`config.mk`:
```
export PLATFORM = ihp-sg13g2
export DESIGN_NAME = bip_control_unit
export DESIGN_NICKNAME = d
export VERILOG_FILES = /design/src/rtl/bip_control_unit.sv
export SDC_FILE = /design/constraint.sdc
export NUM_CORES = 1
export LEC_CHECK = 0
export BUFFER_PORTS_ARGS = -buffer_cell sg13g2_buf_2
export CAP_MARGIN = 15
export CORE_MARGIN = 20
export CORE_UTILIZATION = 43
export DETAILED_ROUTE_END_ITERATION = 8
export GPL_TIMING_DRIVEN = 1
export PLACE_DENSITY = 0.68
export SYNTH_ARGS = -nofsm -noshare
export SYNTH_HDL_FRONTEND = slang
export SYNTH_SLANG_ARGS = --single-unit
```
`constraint.sdc`:
```
create_clock -name clk -period 1.4 [get_ports clk]
set_input_delay 0.14 -clock clk [delete_from_list [all_inputs] [get_ports clk]]
set_output_delay 0.14 -clock clk [all_outputs]
set_load 0.01 [all_outputs]
```
`src/rtl/bip_control_unit.sv`:
```
// BIP sequencer/decoder: two-clock FETCH/EXEC instruction cycle driving datapath and data-RAM controls.
// Optional feature macro: BIP_ILLEGAL_TRAP_EN (illegal opcode halts and sets sticky illegal flag).
module bip_control_unit #(
  parameter int unsigned len_data   = 16,
  parameter int unsigned len_addr   = 11,
  parameter int unsigned len_opcode = 5,
  parameter int unsigned len_mux_a  = 2,
  parameter int unsigned len_cycles = 32
) (
  input  logic                  clk,
  input  logic                  reset,
  input  logic                  start,
  input  logic [len_data-1:0]   Pm_Data,
  output logic [len_addr-1:0]   Pm_Addr,
  output logic                  Pm_Rd,
  output logic [len_mux_a-1:0]  SelA,
  output logic                  SelB,
  output logic                  WrAcc,
  output logic                  Op,
  output logic                  WrRam,
  output logic                  RdRam,
  output logic [len_addr-1:0]   inst_operand,
  output logic                  done,
  output logic                  illegal,
  output logic [len_cycles-1:0] cycle_count
);

  localparam logic [len_opcode-1:0] op_hlt  = len_opcode'(0);
  localparam logic [len_opcode-1:0] op_sto  = len_opcode'(1);
  localparam logic [len_opcode-1:0] op_ld   = len_opcode'(2);
  localparam logic [len_opcode-1:0] op_ldi  = len_opcode'(3);
  localparam logic [len_opcode-1:0] op_add  = len_opcode'(4);
  localparam logic [len_opcode-1:0] op_addi = len_opcode'(5);
  localparam logic [len_opcode-1:0] op_sub  = len_opcode'(6);
  localparam logic [len_opcode-1:0] op_subi = len_opcode'(7);

  localparam logic [len_mux_a-1:0] sel_mem = len_mux_a'(0);
  localparam logic [len_mux_a-1:0] sel_imm = len_mux_a'(1);
  localparam logic [len_mux_a-1:0] sel_alu = len_mux_a'(2);

  typedef enum logic [1:0] {
    st_idle  = 2'd0,
    st_fetch = 2'd1,
    st_exec  = 2'd2,
    st_halt  = 2'd3
  } state_t;

  state_t                state;
  logic [len_addr-1:0]   pc;
  logic [len_cycles-1:0] cycles;
  logic                  done_q;
  logic [len_opcode-1:0] opcode;
  logic                  is_exec;

  assign opcode  = Pm_Data[len_data-1 -: len_opcode];
  assign is_exec = (state == st_exec);

`ifdef BIP_ILLEGAL_TRAP_EN
  logic illegal_q;
  logic opcode_illegal;
  assign opcode_illegal = (opcode > op_subi);
  assign illegal        = illegal_q;
`else
  assign illegal = 1'b0;
`endif

  // Sequencer: state, program counter, cycle counter and halt status.
  always_ff @(posedge clk or negedge reset) begin
    if (!reset) begin
      state     <= st_idle;
      pc        <= '0;
      cycles    <= '0;
      done_q    <= 1'b0;
`ifdef BIP_ILLEGAL_TRAP_EN
      illegal_q <= 1'b0;
`endif
    end else begin
      case (state)
        st_idle: begin
          if (start) begin
            state  <= st_fetch;
            pc     <= '0;
            cycles <= '0;
          end
        end
        st_fetch: begin
          state  <= st_exec;
          cycles <= cycles + len_cycles'(1);
        end
        st_exec: begin
          cycles <= cycles + len_cycles'(1);
          if (opcode == op_hlt) begin
            state  <= st_halt;
            done_q <= 1'b1;
          end
`ifdef BIP_ILLEGAL_TRAP_EN
          else if (opcode_illegal) begin
            state     <= st_halt;
            done_q    <= 1'b1;
            illegal_q <= 1'b1;
          end
`endif
          else begin
            state <= st_fetch;
            pc    <= pc + len_addr'(1);
          end
        end
        st_halt: begin
          if (start) begin
            state     <= st_fetch;
            pc        <= '0;
            cycles    <= '0;
            done_q    <= 1'b0;
`ifdef BIP_ILLEGAL_TRAP_EN
            illegal_q <= 1'b0;
`endif
          end
        end
        default: state <= st_idle;
      endcase
    end
  end

  assign Pm_Addr      = pc;
  assign Pm_Rd        = (state == st_fetch);
  assign done         = done_q;
  assign cycle_count  = cycles;
  assign inst_operand = is_exec ? Pm_Data[len_addr-1:0] : '0;

  // Decode is gated by EXEC: ROM data is only valid in that cycle, so controls follow it directly.
  always_comb begin
    SelA  = '0;
    SelB  = 1'b0;
    WrAcc = 1'b0;
    Op    = 1'b0;
    WrRam = 1'b0;
    RdRam = 1'b0;
    if (is_exec) begin
      case (opcode)
        op_sto: WrRam = 1'b1;
        op_ld: begin
          WrAcc = 1'b1;
          SelA  = sel_mem;
          RdRam = 1'b1;
        end
        op_ldi: begin
          WrAcc = 1'b1;
          SelA  = sel_imm;
        end
        op_add: begin
          WrAcc = 1'b1;
          SelA  = sel_alu;
          RdRam = 1'b1;
        end
        op_addi: begin
          WrAcc = 1'b1;
          SelA  = sel_alu;
          SelB  = 1'b1;
        end
        op_sub: begin
          WrAcc = 1'b1;
          SelA  = sel_alu;
          Op    = 1'b1;
          RdRam = 1'b1;
        end
        op_subi: begin
          WrAcc = 1'b1;
          SelA  = sel_alu;
          SelB  = 1'b1;
          Op    = 1'b1;
        end
        default: ;
      endcase
    end
  end

endmodule

```
Word level (Yosys, flattened, before mapping)
Cells that the tools add are included.
Operators by class
  equal/unequal tests: 14
  multiplexer cells: 24
  add/sub/neg operators: 2
  reductions and logical operators: 13
Operators by type and width (number)
  32-bit one-hot mux with 2 select lines: 1
  11-bit 2-to-1 mux: 3
  32-bit by 1-bit adder with 32-bit output, second input constant: 1
  32-bit 2-to-1 mux: 1
  11-bit one-hot mux with 2 select lines: 1
  5-bit by 3-bit equality test with 1-bit output, second input constant: 4
  1-bit 2-to-1 mux: 12
  11-bit by 1-bit adder with 11-bit output, second input constant: 1
  5-bit by 2-bit equality test with 1-bit output, second input constant: 2
  2-bit OR reduction: 4
  2-bit 2-to-1 mux: 3
  2-bit one-hot mux with 3 select lines: 1
  3-bit AND reduction: 2
  6-bit OR reduction: 1
  5-bit by 1-bit equality test with 1-bit output, second input constant: 1
  5-bit logical NOT: 1
  2-bit equality test, second input constant: 2
  2-bit by 1-bit != test with 1-bit output, second input constant: 2
  2-bit != test, second input constant: 2
  2-bit one-hot mux with 2 select lines: 1
  2-bit nonzero test: 2
  4-bit OR reduction: 1
  3-bit OR reduction: 1
  2-bit by 1-bit equality test with 1-bit output, second input constant: 1
  2 further kinds: 2
Word-level totals
  register bits: 46
  input port bits: 19
  output and inout bits: 64
  logic and storage cells: 57

Longest topological paths before layout
Gate-level depths: netlist (run 1).
  depth after elaboration: 4
  gate-level depth with buffers: 8
  gate-level depth less buffers: 5

Least setup slack after synthesis (run 1)
No wires, ideal clock.
  path kind: flip-flop to flip-flop
  start: register cycles[16] (netlist: cycle_count[16])
  end: register cycles[26] (netlist: cycle_count[26])
  data required time: 1.278 ns
  cell stages (with the launch flop): 6
  clock period less this slack: 1.236 ns
  setup time: 0.122 ns
  arrival time: 1.114 ns
  buffers on the path: 0
  slack: 0.164 ns
  cell sequence: dfrbpq_1 > nand4_1 > nor4_2 > nand3_1 > nor3_2 > mux2_1
Between the ends
  longest elaborated chain between the ends: 2
Ends and longest elaborated chain
  start, declared: line 50  | logic [len_cycles-1:0] cycles;
  start signal, assigned: line 88  | cycles <= cycles + len_cycles'(1);
  start signal, assigned: line 91  | cycles <= cycles + len_cycles'(1);
  32-bit by 1-bit adder with 32-bit output: line 88, 91
  32-bit one-hot mux with 2 select lines: line 78  | case (state)
No other way between the ends.
A chain may end at the register's enable or synchronous reset.

Final worst setup path (run 1)
  start: register cycles[10] (netlist: cycle_count[10])
  end: register cycles[30] (netlist: cycle_count[30])
Same word-level chain as after synthesis.

==> impl_metrics.yaml, run 1 <==
power:
  pwr-share-seq_pct: 65.9
  p_comb_share_pct: 18.9
  clkPwrFrac_pct: 15.1
  p_switching_uw: 854
  vdd_drop_max_mv: 9.84
  internal_power_mw: 2.68
  powerDensity_mw_per_mm2: 612
  power_leakage_nw: 307
  swShare_pct: 24.2
hold_path:
  hold_class: "primary input to async pin"
yosys:
  synth_most_common_cell: "dfrbpq_1"
  synth_cells: 303
  ys_seq_elements: 46
  synth_flop_cell: "dfrbpq_1"
  yosys_warnings: 1
  yosys.area.top_type_share_pct: 47.9
  syn_area_per_cell_um2: 15.5
  netlist_top_cells_count: "dfrbpq_1, nand2_1, o21ai_1, and2_1, inv_1"
  synth_top_area_cell: "dfrbpq_1"
  syn_nets: 322
  yosysUniqueCellTypes: 29
  yosysSeqAreaShare_pct: 47.9
  synthTopCellsByArea: "dfrbpq_1, o21ai_1, nand2_1, and2_1, mux2_1"
  synth_area_mm2: 0.00470
critical_path:
  crit_path_frequent_cell: "and4_1"
  startpoint_type: "flip-flop"
  worstPathMaxFanout: 8
  crit_type: "flip-flop to flip-flop"
  cp_data_required_time_ns: 1.53
  cp_data_arrival_time_ns: 1.44
  end_kind: "flip-flop"
  crit_slowest_cell: "and4_1"
  cp_cell_sequence: "and4_1 -> and4_1 -> buf_2 -> nand4_1 -> mux2_1 -> inv_1"
  max_stage_delay_ns: 0.29
sta:
  fmax_ghz: 0.764
  finalClockSkew_ns: 0.00758
  relSlewSlack_pct: 87.0
  drv_slew: 0
  rsz0062_at_grt: "false"
  period_needed_ns: 1.31
  hold_viol_final: 0
  setup_viol: 0
  post-route-period-util_pct: 93.5
  tightest_slew_ns: 0.326
  drv_fanout: 0
  tns_ns: 0
floorplan:
  taps: 0
  num_rows: 26
  dieWidth_um: 145
  boundaryPins: 83
  core_area_mm2: 0.0102
  die-area_mm2: 0.0209
  floorplan.initialDensity_pct: 46.0
  die_h_um: 145
clock_network:
  clockBufferDepth: 2
  numCtsBuffers: 9
  ctsHoldBuffers: 0
  cts_setup_buffers: 0
  ctsRootBufferMaster: "buf_4"
  cts_resized: 0
  clk_pin_slew_ns: 0.05
  cts_sinks: 46
  clk_latency_ns: 0.24
  h-tree-depth: 3
  cts_tree: "built"
drt:
  wl_metal4_um: 178
  wl_metal3_mm: 4.32
  drtAntennaViolNets: 0
  routedWlPerCell_um: 24.9
  first_pass_iters: 4
  wirelength_mm: 10.5
  metal2Wirelength_mm: 5.96
  route.detailed.drc: 0
  dr_total_vias: 2504
  drt_iter0_markers: 115
  routed_via_density: 5.96
global_routing:
  antenna_found_initial: 0
  grt_max_degree: 9
  grt.total_usage_pct: 6.99
  grt_pass1_vias: 2555
  grt_first_pass_wirelength_mm: 16.7
  grt_overflow: 0
place:
  dpl.hpwl_mm: 8.46
  placed_area_mm2: 0.00562
  gp_congestion: 0.503
  port_buffers: 81
run_status:
  outcome: "complete, no violations"
layout:
  drive_above_1_share_pct: 23.8
  antenna_cells: 0
  fin_util_pct: 56.4
  fin_area_mm2: 0.00577
  fin_nets: 439
  area_delta_synth_final_pct: 22.7
job:
  drv_cap: 0
==> final cells by class <==
| type | count | area, µm² |
|---|---|---|
| Inverter | 23 | 125 |
| Clock inverter | 2 | 10.9 |
| Fill cell | 572 | 4470 |
| Tie cell | 1 | 7.26 |
| Timing Repair Buffer | 118 | 1010 |
| Clock buffer | 9 | 131 |
| Sequential cell | 46 | 2250 |
| Multi-Input combinational cell | 221 | 2230 |
==> state kept, by name, indices dropped and copies added (netlist names) <==
signal       count
Pm_Addr         11
cycle_count     32
done             1
state            2
==> per-layer routing <==
layer / GRT usage (%) / part of all wire [%]
Metal5: 0 / 0
Metal4: 0 / 1.7
Metal3: 10.5 / 41
Metal2: 18.4 / 57
==> critical path: cells and delay by family, from the launching register on <==
kind	cells	cell delay [ns]
muxes	1	0.17
and+or+nand+nor	3	0.62
DFF	1	0.23
buffers and inverters	2	0.18
==> power groups by stage <==
stage	sequential (mW)	combinational, mW	clock (mW)
after global routing	2.36	0.753	0.600
after detailed placement	2.35	0.677	0
after floorplan	2.36	0.292	0
final	2.33	0.668	0.535
after global placement	2.34	0.662	0
after CTS	2.33	0.681	0.549
==> cells by family after synthesis <==
kind of cell | Yosys count | synth area share, %
simple gates | 159 | 31.3
flops | 46 | 47.9
compound gates | 39 | 7.98
buf+inv | 35 | 4.67
mux | 12 | 4.63
xor+xnor | 11 | 3.39
other cells | 1 | 0.154
==> cells in the final DEF, fill, tap and decap left out, types with 2 or more instances in the layout <==
master    count
a21oi_1       4
nand2_1      34
buf_4         9
dfrbpq_1     46
nor2_1       21
nand2b_1      4
xor2_1        2
a21o_1        3
nor3_1        6
nand4_1      19
nor3_2        2
and3_1        6
o21ai_1      30
nand3_1      20
xnor2_1       9
mux2_1       12
and2_1       26
nor2b_1       4
and4_1        5
buf_2        86
nor4_1        6
or3_1         3
buf_1        32
inv_1        25
==> worst paths after layout <==
kind,slack [ns],cells after the start,start,endpoint
worst max-delay path,0.09,6,cycle_count[10],cycle_count[30]
worst min-delay path,0.12,1,reset,cycle_count[27]
worst max register to register,0.09,6,cycle_count[10],cycle_count[30]
worst min register to register,0.32,1,cycle_count[28],cycle_count[28]
max in group asynchronous,0.81,3,reset,cycle_count[21]
min in group clk,0.18,3,start,Pm_Addr[7]
==> per-stage QoR <==
| stage | setup slack (ns) | hold WS, ns | total power [mW] | std cells |
|---|---|---|---|---|
| 2_1_floorplan | 0.164 | 0.237 | 2.65 | 303 |
| 3_3_place_gp | 0.153 | 0.298 | 3.00 | 409 |
| 3_5_place_dp | 0.113 | 0.307 | 3.03 | 409 |
| 4_1_cts | 0.0849 | 0.115 | 3.56 | 420 |
| 5_1_grt | 0.00283 | 0.101 | 3.71 | 420 |
| 6_report | 0.0904 | 0.121 | 3.53 | 420 |
Power figures use the tool's default switching activity.
==> run 2: changes to the inputs <==
--- a/config.mk
+++ b/config.mk
@@ -5,12 +5,14 @@
 export SDC_FILE = /design/constraint.sdc
 export NUM_CORES = 1
 export LEC_CHECK = 0
+export ABC_AREA = 0
 export BUFFER_PORTS_ARGS = -buffer_cell sg13g2_buf_2
 export CAP_MARGIN = 15
 export CORE_MARGIN = 20
 export CORE_UTILIZATION = 43
+export CTS_CLUSTER_SIZE = 8
 export DETAILED_ROUTE_END_ITERATION = 8
-export GPL_TIMING_DRIVEN = 1
+export GPL_TIMING_DRIVEN = 0
 export PLACE_DENSITY = 0.68
 export SYNTH_ARGS = -nofsm -noshare
 export SYNTH_HDL_FRONTEND = slang
==> run 2 against run 1 <==
Effect of this change: via count decreased by 2.4%; clock skew fell by 0.0023 ns; largest cell class unchanged; first-iteration DRC count up 21%; cell area increased by 0.25%; highest routed layer unchanged; critical endpoint is now cycle_count[31]; register-to-register slack worse by 0.05 ns.
==> impl_metrics.yaml, run 2 (synthesized netlist as in run 1, its figures left out) <==
floorplan:
  die-area_mm2: 0.0209
  dieWidth_um: 145
  core_area_mm2: 0.0102
  num_rows: 26
  taps: 0
  boundaryPins: 83
  floorplan.initialDensity_pct: 46.0
  die_h_um: 145
clock_network:
  numCtsBuffers: 9
  ctsRootBufferMaster: "buf_4"
  clk_latency_ns: 0.23
  clockBufferDepth: 2
  cts_sinks: 46
  cts_tree: "built"
  ctsHoldBuffers: 0
  h-tree-depth: 3
  clk_pin_slew_ns: 0.05
sta:
  post-route-period-util_pct: 97.0
  rsz0062_at_grt: "true"
  hold_viol_final: 0
  finalClockSkew_ns: 0.00530
  hold_ws_ns: 0.142
  tightest_slew_ns: 0.389
  period_needed_ns: 1.36
  drv_fanout: 0
  fmax_ghz: 0.737
  drv_slew: 0
  relSlewSlack_pct: 84.5
  setup_ws_ns: 0.0424
  setup_viol: 0
critical_path:
  crit_path_frequent_cell: "buf_2"
  cp_cell_sequence: "and4_2 -> and4_1 -> buf_2 -> buf_2 -> buf_4 -> nand4_1 -> mux2_1 -> inv_1"
  startpoint_type: "flip-flop"
  worst_path_dominant_cell_family: "simple AND/OR/NAND/NOR gates"
  worstPathMaxFanout: 8
  crit_slowest_cell: "dfrbpq_2"
  crit_type: "flip-flop to flip-flop"
  path_buf_inv: 4
  end_kind: "flip-flop"
  cp_data_arrival_time_ns: 1.48
  cp-startpoint: "cycle_count[9]"
  rr_startpoint: "cycle_count[9]"
  cp_data_required_time_ns: 1.52
  max_stage_delay_ns: 0.23
hold_path:
  min_from: "start"
  hold_class: "primary input to flip-flop"
drt:
  wl_metal4_um: 192
  wl_metal3_mm: 4.46
  route.detailed.drc: 0
  drt_iter0_markers: 139
  dr_total_vias: 2443
  routedWlPerCell_um: 25.7
  metal2Wirelength_mm: 5.97
  wirelength_mm: 10.6
  drtAntennaViolNets: 0
  first_pass_iters: 4
  routed_via_density: 5.90
power:
  vdd_drop_max_mv: 7.75
  powerDensity_mw_per_mm2: 611
  power_leakage_nw: 301
  power.total_mw: 3.54
layout:
  fin_cells: 414
  largest_reg_flops: 32
  fin_nets: 433
  final_common_cell: "buf_2"
  fill_cells: 600
  area_delta_synth_final_pct: 23.0
  antenna_cells: 0
  drive_above_1_share_pct: 28.0
  layout_common_cells: "buf_2, dfrbpq_1, nand2_1"
global_routing:
  grt_max_degree: 9
  grt_first_pass_wirelength_mm: 16.6
  grt.total_usage_pct: 6.96
  antenna_found_initial: 0
  grt_overflow: 0
  grt_pass1_vias: 2513
place:
  post-place-cells: 401
  dpl.hpwl_mm: 8.45
  post-place-ws_ns: -0.110
  gp_congestion: 0.510
  port_buffers: 80
job:
  drv_cap: 0
run_status:
  outcome: "complete, no violations"
==> run 2: worst paths after layout <==
check / endpoint / slack (ns) / depth (start not counted)
max: cycle_count[31] / 0.04 / 8
min: Pm_Addr[7] / 0.14 / 3
max reg2reg: cycle_count[31] / 0.04 / 8
min reg2reg: cycle_count[10] / 0.31 / 1
max in group asynchronous: Pm_Addr[6] / 0.57 / 4
min in group asynchronous: cycle_count[24] / 0.26 / 2
==> run 2: final cells by class <==
| cell class | count | area [µm²] | area share (%) |
|---|---|---|---|
| clock buffer | 9 | 131 | 2.26 |
| sequential | 46 | 2270 | 39.2 |
| timing repair buffer | 100 | 889 | 15.4 |
| multi-input combinational | 221 | 2260 | 39.0 |
| tie | 1 | 7.26 | 0.125 |
| buffer | 12 | 99.8 | 1.72 |
| clock inverter | 2 | 10.9 | 0.188 |
| inverter | 23 | 125 | 2.16 |
==> run 2: per-stage QoR <==
stage / utilization, % / area (µm²) / TNS [ns]
floorplan: - / 4700 / 0
detailed placement: 54.3 / 5560 / -0.334
finish: 56.5 / 5790 / 0
global route: 56.5 / 5790 / -0.116
CTS: 55.9 / 5720 / -0.0151
global placement: 53.0 / 5430 / -0.0224
==> run 2: timing repair <==
item,CTS,global route
endpoints found under the setup margin,6,29
setup buffers,1,1
resized for setup,5,16
pin swaps,3,3
==> run 2: worst min-delay path, cell delays in order <==
cell and delay (ns):
buf_2 0.06, a221oi_1 0.07, nand2b_1 0.08
==> run 2: power by group <==
group	switching, mW	internal (mW)
logic	0.358	0.311
registers	0.201	2.14
clock network	0.283	0.240
total	0.841	2.69
==> run 2: per-layer routing <==
layer	track usage (%)	share of wire, %
Metal2	18.3	56
Metal3	10.5	42
Metal5	0	0
Metal4	0	1.8
==> run 3: changes to the inputs <==
--- a/config.mk
+++ b/config.mk
@@ -13,7 +13,8 @@
 export CTS_CLUSTER_SIZE = 8
 export DETAILED_ROUTE_END_ITERATION = 8
 export GPL_TIMING_DRIVEN = 0
-export PLACE_DENSITY = 0.68
+export PLACE_DENSITY = 0.71
 export SYNTH_ARGS = -nofsm -noshare
 export SYNTH_HDL_FRONTEND = slang
 export SYNTH_SLANG_ARGS = --single-unit
+export TNS_END_PERCENT = 10
==> constraint.sdc (replaced) <==
create_clock -name clk -period 1.16 [get_ports clk]
set_input_delay 0.116 -clock clk [delete_from_list [all_inputs] [get_ports clk]]
set_output_delay 0.116 -clock clk [all_outputs]
set_load 0.01 [all_outputs]
==> run 3 against run 2 <==
Effect of this change: the flow now finishes with violations (negative setup slack); highest routed layer unchanged; worst setup slack worse by 0.11 ns; wire length is 6.9% higher; hold slack worse by 0.036 ns; clock skew is 0.0045 ns higher.
==> impl_metrics.yaml, run 3 (synthesized netlist as in run 1, its figures left out) <==
drt:
  routed.top_layer: "Metal4"
  wirelength_mm: 11.4
  drt_iter0_markers: 163
  drtAntennaViolNets: 0
  routedWlPerCell_um: 25.0
  dr_total_vias: 2576
  first_pass_iters: 4
  routed_via_density: 5.66
  route.detailed.drc: 0
  metal2Wirelength_mm: 6.59
  wl_metal3_mm: 4.55
  wl_metal4_um: 221
power:
  vdd_drop_max_mv: 7.61
  power.total_mw: 4.49
  power_leakage_nw: 281
  powerDensity_mw_per_mm2: 706
critical_path:
  startpoint_type: "flip-flop"
  end_kind: "flip-flop"
  cp-startpoint: "cycle_count[10]"
  rr_worst_depth: 7
  rr_startpoint: "cycle_count[10]"
  worstPathMaxFanout: 4
  cp_data_arrival_time_ns: 1.35
  ff2ff_setup_slack_ns: -0.07
  crit_type: "flip-flop to flip-flop"
  r2r_end: "cycle_count[29]"
  crit_end: "cycle_count[29]"
  cp_data_required_time_ns: 1.28
global_routing:
  grt_max_degree: 9
  grt_pass1_vias: 2616
  antenna_found_initial: 0
  grt_first_pass_wirelength_mm: 17.4
  grt_overflow: 0
  grt.total_usage_pct: 7.26
run_status:
  violations: "negative setup slack"
  outcome: "complete, but fails checks"
sta:
  hold_viol_final: 0
  drv_fanout: 0
  finalClockSkew_ns: 0.00975
  rsz0062_at_grt: "true"
  setup_ws_ns: -0.0678
  hold_ws_ns: 0.106
  fmax_ghz: 0.814
  relSlewSlack_pct: 90.7
  period_needed_ns: 1.23
  drv_slew: 0
  tightest_slew_ns: 0.233
  post-route-period-util_pct: 106
  setup_viol: 19
place:
  dpl.hpwl_mm: 8.55
  gp_congestion: 0.505
  port_buffers: 80
  placed_area_mm2: 0.00558
  post-place-ws_ns: -0.349
clock_network:
  clockBufferDepth: 2
  clk_pin_slew_ns: 0.05
  h-tree-depth: 3
  ctsRootBufferMaster: "buf_4"
  cts_tree: "built"
  cts_sinks: 46
  clk_latency_ns: 0.23
  numCtsBuffers: 9
layout:
  layout_common_cells: "buf_2, buf_1, nand2_1"
  area_delta_synth_final_pct: 35.1
  fill_cells: 551
  largest_reg_flops: 32
  fin_area_mm2: 0.00636
  final_common_cell: "buf_2"
  antenna_cells: 0
  drive_above_1_share_pct: 35.2
  fin_nets: 469
  fin_util_pct: 62.1
floorplan:
  taps: 0
  boundaryPins: 83
  dieWidth_um: 145
  die_h_um: 145
  floorplan.initialDensity_pct: 46.0
  die-area_mm2: 0.0209
  core_area_mm2: 0.0102
  num_rows: 26
job:
  drv_cap: 0
hold_path:
  hold_class: "primary input to flip-flop"
run 3: changes by cell type in the layout (fill, tap and decap cells not counted), sizes merged:
| cell | delta |
|---|---|
| buf | +41 |
run 3: cell type report:
| class | count | area [µm²] | area share (%) |
|---|---|---|---|
| multi-input cells | 221 | 2310 | 36.4 |
| flip-flops and latches | 46 | 2290 | 36.0 |
| repair buffers | 136 | 1300 | 20.5 |
| clock buffers | 14 | 167 | 2.63 |
| plain buffers | 12 | 145 | 2.28 |
| inverters | 23 | 125 | 1.97 |
| clock inverters | 2 | 10.9 | 0.171 |
| tie cells | 1 | 7.26 | 0.114 |
run 3: worst min-delay path by stage:
| stage | from | end | slack (ns) | cells after the start |
|---|---|---|---|---|
| CTS | start | Pm_Addr[7] | 0.12 | 3 |
| global placement | cycle_count[14] | cycle_count[14] | 0.30 | 1 |
| finish | start | Pm_Addr[7] | 0.11 | 3 |
| floorplan | reset | Pm_Addr[0] | 0.21 | 0 |
| global route | start | Pm_Addr[7] | 0.10 | 3 |
| detailed placement | cycle_count[14] | cycle_count[14] | 0.30 | 1 |
run 3: stage by stage:
step / instances / setup TNS (ns)
3_5_place_dp: 401 / -6.04
2_1_floorplan: 303 / -0.114
4_1_cts: 443 / -0.378
5_1_grt: 455 / -2.53
6_report: 455 / -0.651
3_3_place_gp: 383 / -4.93
run 3: report_power, final:
part	switching (mW)	internal, mW
logic	0.509	0.454
clock network	0.378	0.339
registers	0.208	2.60
total	1.10	3.39
run 3: critical path, cell delays in order, from the launching register on:
cell and delay, ns:
dfrbpq_2 0.21, and4_2 0.20, and4_1 0.19, buf_8 0.09, buf_2 0.07, nand4_1 0.14, mux2_1 0.18, inv_1 0.04
run 3: what timing repair did:
item	in CTS	in global routing
pin swaps	19	20
resized for setup	41	26
endpoints found under the setup margin	53	50
setup buffers	26	12
hold buffers	0	0
run 3: layer usage:
layer | vias up | global-route usage [%]
Metal1 | 1378 | -
Metal2 | 1164 | 19.1
Metal3 | 34 | 11.0
Metal4 | 0 | 0
Metal5 | - | 0
